--- config.mk ---
export PLATFORM = asap7
export DESIGN_NAME = conv1_scheduler
export DESIGN_NICKNAME = d
export VERILOG_FILES = /design/src/rtl/conv1_scheduler_pkg.sv /design/src/rtl/conv1_scheduler_fifo.sv /design/src/rtl/conv1_scheduler.sv
export SDC_FILE = /design/constraint.sdc
export NUM_CORES = 1
export LEC_CHECK = 0
export ABC_AREA = 0
export ABC_CLOCK_PERIOD_IN_PS = 275
export BUFFER_PORTS_ARGS = -buffer_cell BUFx2_ASAP7_75t_R
export CORE_MARGIN = 3
export CORE_UTILIZATION = 56
export CORNER = BC
export CTS_CLUSTER_SIZE = 40
export DETAILED_ROUTE_END_ITERATION = 6
export PLACE_DENSITY = 0.79
export SLEW_MARGIN = 20
export SYNTH_ARGS = -nofsm -noshare
export SYNTH_HDL_FRONTEND = slang
export SYNTH_SLANG_ARGS = --single-unit
--- constraint.sdc ---
# times in ps, capacitances in fF
create_clock -name clk -period 275 [get_ports clk]
set_input_delay 13.75 -clock clk [delete_from_list [all_inputs] [get_ports clk]]
set_output_delay 13.75 -clock clk [all_outputs]
set_load 0.5 [all_outputs]
--- src/rtl/conv1_scheduler_pkg.sv ---
// Shared constants, FSM state type and the (kernel,row,col) operation index
// used by both the issue and the write counters of the conv1 scheduler.
package conv_pkg;

    localparam int OUT_DIM   = 28;
    localparam int NKERN     = 2;
    localparam int KSIZE     = 5;
    localparam int TOTAL_OPS = OUT_DIM * OUT_DIM * NKERN;

    typedef enum logic [1:0] {
        IDLE  = 2'd0,
        RUN   = 2'd1,
        DRAIN = 2'd2,
        DONE  = 2'd3
    } state_t;

    typedef struct packed {
        logic       kernel;
        logic [4:0] row;
        logic [4:0] col;
    } op_idx_t;

    // Row-major walk with the kernel index innermost; wraps to zero after the last op.
    function automatic op_idx_t op_next(input op_idx_t i, input int dim, input int nk);
        op_idx_t n;
        n = i;
        if (int'(i.kernel) + 1 < nk) begin
            n.kernel = i.kernel + 1'b1;
        end else begin
            n.kernel = 1'b0;
            if (int'(i.col) + 1 < dim) begin
                n.col = i.col + 5'd1;
            end else begin
                n.col = 5'd0;
                if (int'(i.row) + 1 < dim) n.row = i.row + 5'd1;
                else                       n.row = 5'd0;
            end
        end
        return n;
    endfunction

    function automatic logic op_is_last(input op_idx_t i, input int dim, input int nk);
        return (int'(i.kernel) == nk - 1) && (int'(i.row) == dim - 1) &&
               (int'(i.col) == dim - 1);
    endfunction

endpackage

--- src/rtl/conv1_scheduler_fifo.sv ---
// Result FIFO between the convolution engine and the featuremap writer.
// Occupancy is a registered count so consumers can use it without touching pop.
module sync_fifo #(
    parameter int WIDTH = 8,
    parameter int DEPTH = 4
) (
    input  logic                           clk,
    input  logic                           rst,
    input  logic                           push,
    input  logic [WIDTH-1:0]               din,
    input  logic                           pop,
    output logic [WIDTH-1:0]               dout,
    output logic                           full,
    output logic                           empty,
    output logic [$clog2(DEPTH+1)-1:0]     count
);

    localparam int AW = (DEPTH > 1) ? $clog2(DEPTH) : 1;
    localparam int CW = $clog2(DEPTH + 1);
    localparam logic [AW-1:0] LAST_PTR = AW'(DEPTH - 1);
    localparam logic [CW-1:0] FULL_CNT = CW'(DEPTH);

    logic [WIDTH-1:0] mem [DEPTH];
    logic [AW-1:0]    wr_ptr;
    logic [AW-1:0]    rd_ptr;
    logic             do_push;
    logic             do_pop;

    assign full    = (count == FULL_CNT);
    assign empty   = (count == '0);
    assign do_pop  = pop && !empty;
    // A push into a full FIFO is only accepted when a pop frees the slot this cycle.
    assign do_push = push && (!full || do_pop);
    assign dout    = empty ? '0 : mem[rd_ptr];

    always_ff @(posedge clk) begin
        if (do_push) mem[wr_ptr] <= din;
    end

    always_ff @(posedge clk) begin
        if (rst) begin
            wr_ptr <= '0;
            rd_ptr <= '0;
            count  <= '0;
        end else begin
            if (do_push) wr_ptr <= (wr_ptr == LAST_PTR) ? '0 : wr_ptr + AW'(1);
            if (do_pop)  rd_ptr <= (rd_ptr == LAST_PTR) ? '0 : rd_ptr + AW'(1);
            case ({do_push, do_pop})
                2'b10:   count <= count + CW'(1);
                2'b01:   count <= count - CW'(1);
                default: count <= count;
            endcase
        end
    end

    overflow_a: assert property (@(posedge clk) disable iff (rst) !(push && full && !pop))
        else $error("sync_fifo: push into full fifo dropped");

endmodule

--- src/rtl/conv1_scheduler.sv ---
// Layer-pass scheduler for conv1: issues window operations to the shared
// convolution engine under a credit limit and writes results back in order.
module conv1_scheduler
    import conv_pkg::*;
#(
    parameter int BITWIDTH = 8,
    parameter int OUT_DIM  = conv_pkg::OUT_DIM,
    parameter int NKERN    = conv_pkg::NKERN,
    parameter int DEPTH    = 4
) (
    input  logic                clk,
    input  logic                rst,
    input  logic                start,
    output logic                busy,
    output logic                done,
    output logic                iss_valid,
    input  logic                iss_ready,
    output logic [4:0]          iss_row,
    output logic [4:0]          iss_col,
    output logic                iss_kernel,
    input  logic                res_valid,
    input  logic [BITWIDTH-1:0] res_data,
    output logic                wr_valid,
    input  logic                wr_ready,
    output logic                wr_kernel,
    output logic [4:0]          wr_row,
    output logic [4:0]          wr_col,
    output logic [BITWIDTH-1:0] wr_data
);

    // Handshakes: a transfer happens in a cycle where valid && ready; the
    // sender keeps valid high and its fields stable until that cycle.

    localparam int CW = $clog2(DEPTH + 1);
    localparam logic [CW:0] CREDITS = (CW + 1)'(DEPTH);

    state_t          state;
    state_t          state_nx;
    op_idx_t         iss_idx;
    op_idx_t         wr_idx;
    logic [CW-1:0]   inflight;
    logic [CW-1:0]   fifo_count;
    logic [CW:0]     credit_used;
    logic            fifo_full;
    logic            fifo_empty;
    logic            iss_fire;
    logic            wr_fire;
    logic            iss_last;
    logic            wr_last;
    logic            res_taken;

    // Both terms are registered, so wr_ready never reaches iss_valid combinationally.
    assign credit_used = {1'b0, inflight} + {1'b0, fifo_count};

    assign iss_valid  = (state == RUN) && (credit_used < CREDITS);
    assign iss_fire   = iss_valid && iss_ready;
    assign wr_valid   = !fifo_empty;
    assign wr_fire    = wr_valid && wr_ready;
    assign iss_last   = op_is_last(iss_idx, OUT_DIM, NKERN);
    assign wr_last    = op_is_last(wr_idx, OUT_DIM, NKERN);
    assign res_taken  = res_valid && (inflight != '0);

    assign busy       = (state == RUN) || (state == DRAIN);
    assign done       = (state == DONE);
    assign iss_row    = iss_idx.row;
    assign iss_col    = iss_idx.col;
    assign iss_kernel = iss_idx.kernel;
    assign wr_row     = wr_idx.row;
    assign wr_col     = wr_idx.col;
    assign wr_kernel  = wr_idx.kernel;

    always_comb begin
        state_nx = state;
        case (state)
            IDLE:    if (start) state_nx = RUN;
            RUN:     if (iss_fire && iss_last) state_nx = DRAIN;
            DRAIN:   if (wr_fire && wr_last) state_nx = DONE;
            DONE:    state_nx = IDLE;
            default: state_nx = IDLE;
        endcase
    end

    always_ff @(posedge clk) begin
        if (rst) begin
            state    <= IDLE;
            iss_idx  <= '0;
            wr_idx   <= '0;
            inflight <= '0;
        end else begin
            state <= state_nx;
            if (state == IDLE && start) begin
                iss_idx <= '0;
                wr_idx  <= '0;
            end else begin
                if (iss_fire) iss_idx <= op_next(iss_idx, OUT_DIM, NKERN);
                if (wr_fire)  wr_idx  <= op_next(wr_idx, OUT_DIM, NKERN);
            end
            case ({iss_fire, res_taken})
                2'b10:   inflight <= inflight + CW'(1);
                2'b01:   inflight <= inflight - CW'(1);
                default: inflight <= inflight;
            endcase
        end
    end

    sync_fifo #(
        .WIDTH (BITWIDTH),
        .DEPTH (DEPTH)
    ) u_res_fifo (
        .clk   (clk),
        .rst   (rst),
        .push  (res_valid),
        .din   (res_data),
        .pop   (wr_fire),
        .dout  (wr_data),
        .full  (fifo_full),
        .empty (fifo_empty),
        .count (fifo_count)
    );

endmodule

# ---- After elaboration in Yosys (flattened, before gate mapping)
# Memories as Yosys holds them, arrays and structs flattened. A register that Yosys moved wholly into a read port is not among the register bits.
# Cells that the tools add are included.
dict set report op_classes {
  n_eq_ne 17
  reduce_logical 28
  n_bitwise 4
  n_mux 19
  n_addsub 19
  n_lt_le_gt_ge 7
}
# cell count
set ops {}
lappend ops {{$add 5x1->6 const B} 4}
lappend ops {{$lt 6x5->1 const B} 4}
lappend ops {{$add 5x1->5 const B} 4}
lappend ops {{$eq 5x4->1 const B} 4}
lappend ops {{$mux 5} 4}
lappend ops {{$mux 2} 7}
lappend ops {{$logic_and 1x1->1} 13}
lappend ops {{$eq 2x2->1 const B} 6}
lappend ops {{$pmux 3 s2} 2}
lappend ops {{$reduce_and 3->1} 3}
lappend ops {{$mux 8} 1}
lappend ops {{$pmux 2 s4} 1}
lappend ops {{$add 3x1->3 const B} 2}
lappend ops {{$eq 2x1->1 const B} 3}
lappend ops {{$sub 3x1->3 const B} 2}
lappend ops {{$add 1x1->2 const B} 2}
lappend ops {{$add 2x1->2 const B} 2}
lappend ops {{$add 3x3->4} 1}
lappend ops {{$lt 2x2->1 const B} 2}
lappend ops {{$lt 4x3->1 const B} 1}
lappend ops {{$mux 1} 4}
lappend ops {{$ne 2x1->1 const B} 2}
lappend ops {{$not 1->1} 4}
lappend ops {{$reduce_and 2->1} 2}
lappend ops {{other kinds (10)} 14}
dict set report totals {
  inputBits 14
  n_memories 1
  ff_bits 34
  wordCells 106
  ram_bits 32
  output_inout_bits 34
}
# memory depth word_bits read_ports rd_ports_with_merged_regs wr line_no
set mem_list {}
lappend mem_list {u_res_fifo.mem 4 8 1 1 1 conv1_scheduler_fifo.sv:23} ;# logic [WIDTH-1:0] mem [DEPTH];

# ---- Depth between registers and ports, before layout
dict set report depth {
  depth_word 8
  mapped_depth 7
  ltp_nobuf 6
}

# ---- By module
# A second synthesis with hierarchy kept.
dict set report hier_totals {
  hier_cells 424
  area_unflattened_um2 52.838
}
# module seq_area_each_um2 area_per_inst_um2 cells_per_inst n_inst
set by_module_without_submodules {}
lappend by_module_without_submodules {sync_fifo 11.956 29.306 225 1}
lappend by_module_without_submodules {conv1_scheduler 7.873 23.532 199 1}

# ---- Worst setup path before layout
# No wires, ideal clock.
dict set report synth_timing {
  path_kind {reg-to-reg}
  start {reg u_res_fifo.count[1]}
  end {reg state[0]}
  setup_time_ps 10.1
  t_arrival_ps 198.8
  slack_ps 66.1
  period_less_slack_ps 208.9
  t_required_ps 264.9
  n_path_buf 1
  path_stages_with_launch 8
  path_cell_list {DFFHQNx1 > BUFx6f > AOI211x1 > OR5x2 > INVx5 > NAND2x2 > OR5x1 > OA211x2}
}
dict set report synth_between {
  elab_chain_cells 7
  elab_cells_between_ends 12
  classes_between {add/sub (1); order compare (1); eq/ne (2); reduce/logical (8)}
}
# element line_no
set synth_lines {}
lappend synth_lines {{start, declared} conv1_scheduler_fifo.sv:15} ;# output logic [$clog2(DEPTH+1)-1:0] count
lappend synth_lines {{start signal, assigned} conv1_scheduler_fifo.sv:49} ;# 2'b10: count <= count + CW'(1);
lappend synth_lines {{start signal, assigned} conv1_scheduler_fifo.sv:50} ;# 2'b01: count <= count - CW'(1);
lappend synth_lines {{start signal, assigned} conv1_scheduler_fifo.sv:51} ;# default: count <= count;
lappend synth_lines {{$add 3x3->4} conv1_scheduler.sv:53} ;# assign credit_used = {1'b0, inflight} + {1'b0, fifo_count};
lappend synth_lines {{$lt 4x3->1} conv1_scheduler.sv:55} ;# assign iss_valid = (state == RUN) && (credit_used < CREDITS);
lappend synth_lines {{$logic_and 1x1->1} conv1_scheduler.sv:55}
lappend synth_lines {{named net iss_valid} conv1_scheduler.sv:16} ;# output logic iss_valid,
lappend synth_lines {{$logic_and 1x1->1} conv1_scheduler.sv:56} ;# assign iss_fire = iss_valid && iss_ready;
lappend synth_lines {{$logic_and 1x1->1} conv1_scheduler.sv:76} ;# RUN: if (iss_fire && iss_last) state_nx = DRAIN;
lappend synth_lines {{$ne 2x1->1 (no source line)} -}
lappend synth_lines {{$reduce_and 3->1 (no source line)} -}
lappend synth_lines {{end signal, assigned} conv1_scheduler.sv:90} ;# state <= state_nx;
lappend synth_lines {{end, declared} conv1_scheduler.sv:37} ;# state_t state;
# The timed path passes the listed nets, and every way through them passes these cells.
# A chain may end at the register's enable or synchronous reset.

# ---- Final worst setup path
dict set report layout_timing {
  start {reg u_res_fifo.count[1]}
  end {out wr_data[6]}
}
dict set report layout_between {
  elab_chain_cells 2
}
# element line_no
set layout_lines {}
lappend layout_lines {{$logic_not 3->1} conv1_scheduler_fifo.sv:30} ;# assign empty = (count == '0);
lappend layout_lines {{$mux 8} conv1_scheduler_fifo.sv:34} ;# assign dout = empty ? '0 : mem[rd_ptr];
lappend layout_lines {{end, declared} conv1_scheduler.sv:28} ;# output logic [BITWIDTH-1:0] wr_data
# Every way passes these cells.

==> impl_metrics.tcl <==
set metrics [dict create \
    synthSimpleGateAreaFrac 0.273 \
    ys_seq_elements 68 \
    synth_cell_types 30 \
    grt_overflow 0 \
    rrSetupSlack_ps 50 \
    ys_async_sr_fraction 0 \
    finalCritPeriodShare 0.842 \
    synthAdderAreaFrac 0 \
    critical_path_class "flop to output port" \
    grt_max_degree 33 \
    crit_arrival_ps 218 \
    numCtsBuffers 9 \
    die_x_um 15.4 \
    post-cts-setup-buffers 0 \
    final_cells 536 \
    setup_viol 0 \
    cts_htree_levels 3 \
    min_path_cells 4 \
    cp_slowest_stage_delay_ps 65 \
    drt-total-wl_um 949 \
    critPathLaunch "u_res_fifo.count[1]" \
    worstSkewPairLatency_ps 47 \
    placedCellCount 498 \
    tightest_slew_ps 75.9 \
    yosysWarnings 1 \
    cp.required_ps 261 \
    synth_comb_area_leader "simple AND/OR/NAND/NOR gates" \
    fillers 449 \
    drc 0 \
    critPathSlowestCell "DFFHQNx1" \
    synthesis.nets 413 \
    ys.flop_type "DFFHQNx1" \
    ys_top_cells_by_count "68 x DFFHQNx1, 55 x INVx1, 43 x AO21x1, 42 x NOR2x1, 30 x NAND2x1" \
    clk_pin_slew_ps 28 \
    hold_path_class "input port to flop" \
    dr.pass1.iters 3 \
    seqCellArea_um2 19.8 \
    cts_sinks 68 \
    hp-start "rst" \
    nets 479 \
    synth_xor_area_frac 0.0228 \
    cellLeakagePower_nw 35.1 \
    final-max-slew-violation-count 0 \
    min_period_ps 232 \
    core_um2 83.2 \
    start_kind "flop" \
    status "finished, final reports clean" \
    hold_end "u_res_fifo.count[2]" \
    syn_area_um2 49.3 \
    syn-instance-count 399 \
    path_cells "AND3x1 > INVx1 > OA21x2 > BUFx2" \
    rows 33 \
    holdWs_ps 1.16 \
    relSlewSlack 0.763 \
    antenna_left 0 \
    peakVddDrop_mv 5.38 \
    route.vias.total 3433 \
    cts_tree "done" \
    drive_above_1_share 0.355 \
    wl_per_cell_um 1.77 \
    multi_input_area_um2 25.7 \
    reg2reg_depth 6 \
    skew_ps 4.62 \
    tns_ps 0 \
    ys_top_cells_by_area "DFFHQNx1 40%, AO21x1 7.6%, NOR2x1 7.4%" \
    grt_pass1_vias 3230 \
    cts.hold.buffers_added 22 \
    r2r-start "u_res_fifo.count[1]" \
    io_pins 48 \
    synth_area_per_cell_um2 0.124 \
    hold_viol 0 \
    synth.most_common_cell "DFFHQNx1" \
    antenna_cells 0 \
    synth_top_area_frac 0.402 \
    dp_hpwl_um 700 \
    port_buffers 47 \
    track_usage 0.0493 \
    end_kind "output port" \
    grt_pass1_wl_um 1520 \
    cts-root-buf "BUFx2" \
    vias_per_cell 6.40 \
    start_util 0.593 \
    r2r-end "state[0]" \
    synth_top_area_cell "DFFHQNx1" \
    synth_compound_area_frac 0.226 \
    drt_iter0_drc 82 \
    die_y_um 15.4 \
    yosysSeqAreaShare 0.402 \
    place_congestion 0.524 \
    cts_buffer_depth 2 \
    area_delta_synth_final_pct 17.2 \
    max_freq_ghz 4.32 \
    cp_max_fo 10 \
    pwr_density_cell_nw_per_um2 18300 \
    die_area_um2 237 \
    grt_setup_unrepaired "false" \
    cts_resized 0 \
    max_cap_viol_count 0 \
]
-- flip-flops by register name (all words and copies together) (netlist names), named ones only --
| register | flops |
|---|---|
| iss_col | 5 |
| u_res_fifo.wr_ptr | 2 |
| u_res_fifo.rd_ptr | 2 |
| wr_row | 5 |
| iss_row | 5 |
| inflight | 3 |
| u_res_fifo.mem | 32 |
| state | 2 |
| wr_col | 5 |
| u_res_fifo.count | 3 |
| wr_kernel | 1 |
| iss_kernel | 1 |
-- final cells by class --
cell class	instances	area share
multi-input cells	260	0.445
flip-flops and latches	68	0.343
well taps	66	0.0333
inverters	56	0.0434
clock buffers	13	0.0345
clock inverters	3	0.0124
repair buffers	70	0.0885
-- cell usage in the layout (no fill, tap or decap), drive strengths merged --
cell type	count
AO21	43
CKINVDC	2
NAND2	31
XOR2	4
BUF	83
AOI21	8
OA211	24
OR3	14
OA21	17
NOR2	42
AO32	1
OR4	4
AND2	15
XNOR2	3
AOI211	4
NOR3	1
AO221	2
OR2	12
AOI221	1
OAI21	5
DFFHQN	68
AND3	19
INV	57
OR5	10
-- worst max path at each step --
| stage | end | slack [ps] | cells after the start |
|---|---|---|---|
| floorplan | state[0] | 66 | 7 |
| global placement | state[0] | 49 | 6 |
| detailed placement | state[0] | 47 | 6 |
| CTS | wr_data[6] | 41 | 4 |
| global route | wr_data[6] | 32 | 4 |
| finish | wr_data[6] | 43 | 4 |
-- report_power, final --
| part | internal, mW | leakage, nW | switching (mW) | total [mW] |
|---|---|---|---|---|
| combinational | 0.113 | 22.3 | 0.0808 | 0.193 |
| clock | 0.199 | 2.00 | 0.153 | 0.351 |
| sequential | 0.465 | 10.8 | 0.0463 | 0.512 |
-- cells by family after synthesis --
group                  count (synthesis)
flip-flops                            68
buffers and inverters                 71
AO/OA/AOI/OAI                        105
XOR/XNOR                               7
AND/OR/NAND/NOR                      148
-- layer usage --
metal | up-vias | wire [um] | GRT usage
M5 | 0 | 31 | 0.0135
M3 | 153 | 450 | 0.0977
M4 | 38 | 75 | 0.0166
M1 | 1474 | - | -
M7 | - | 0 | 0
M2 | 1768 | 391 | 0.111
M6 | 0 | 0 | 0
-- metrics by stage --
stage                     setup WS (ps)  area [um^2]  utilization  total power, mW
final                              43.4         57.8        0.695             1.06
after global routing               32.5         57.8        0.695             1.09
after CTS                          41.0         57.8        0.695             1.06
after detailed placement           47.2         53.5        0.643            0.712
after global placement             48.7         53.5        0.643            0.710
after floorplan                    66.1         49.3            -            0.686
-- critical path: cells and delay by family, from the launching register on --
kind	cells	cell delay (ps)
compound gates	1	23
flops	1	65
simple gates	1	37
buf+inv	2	46
(Power assumes the default switching activity.)
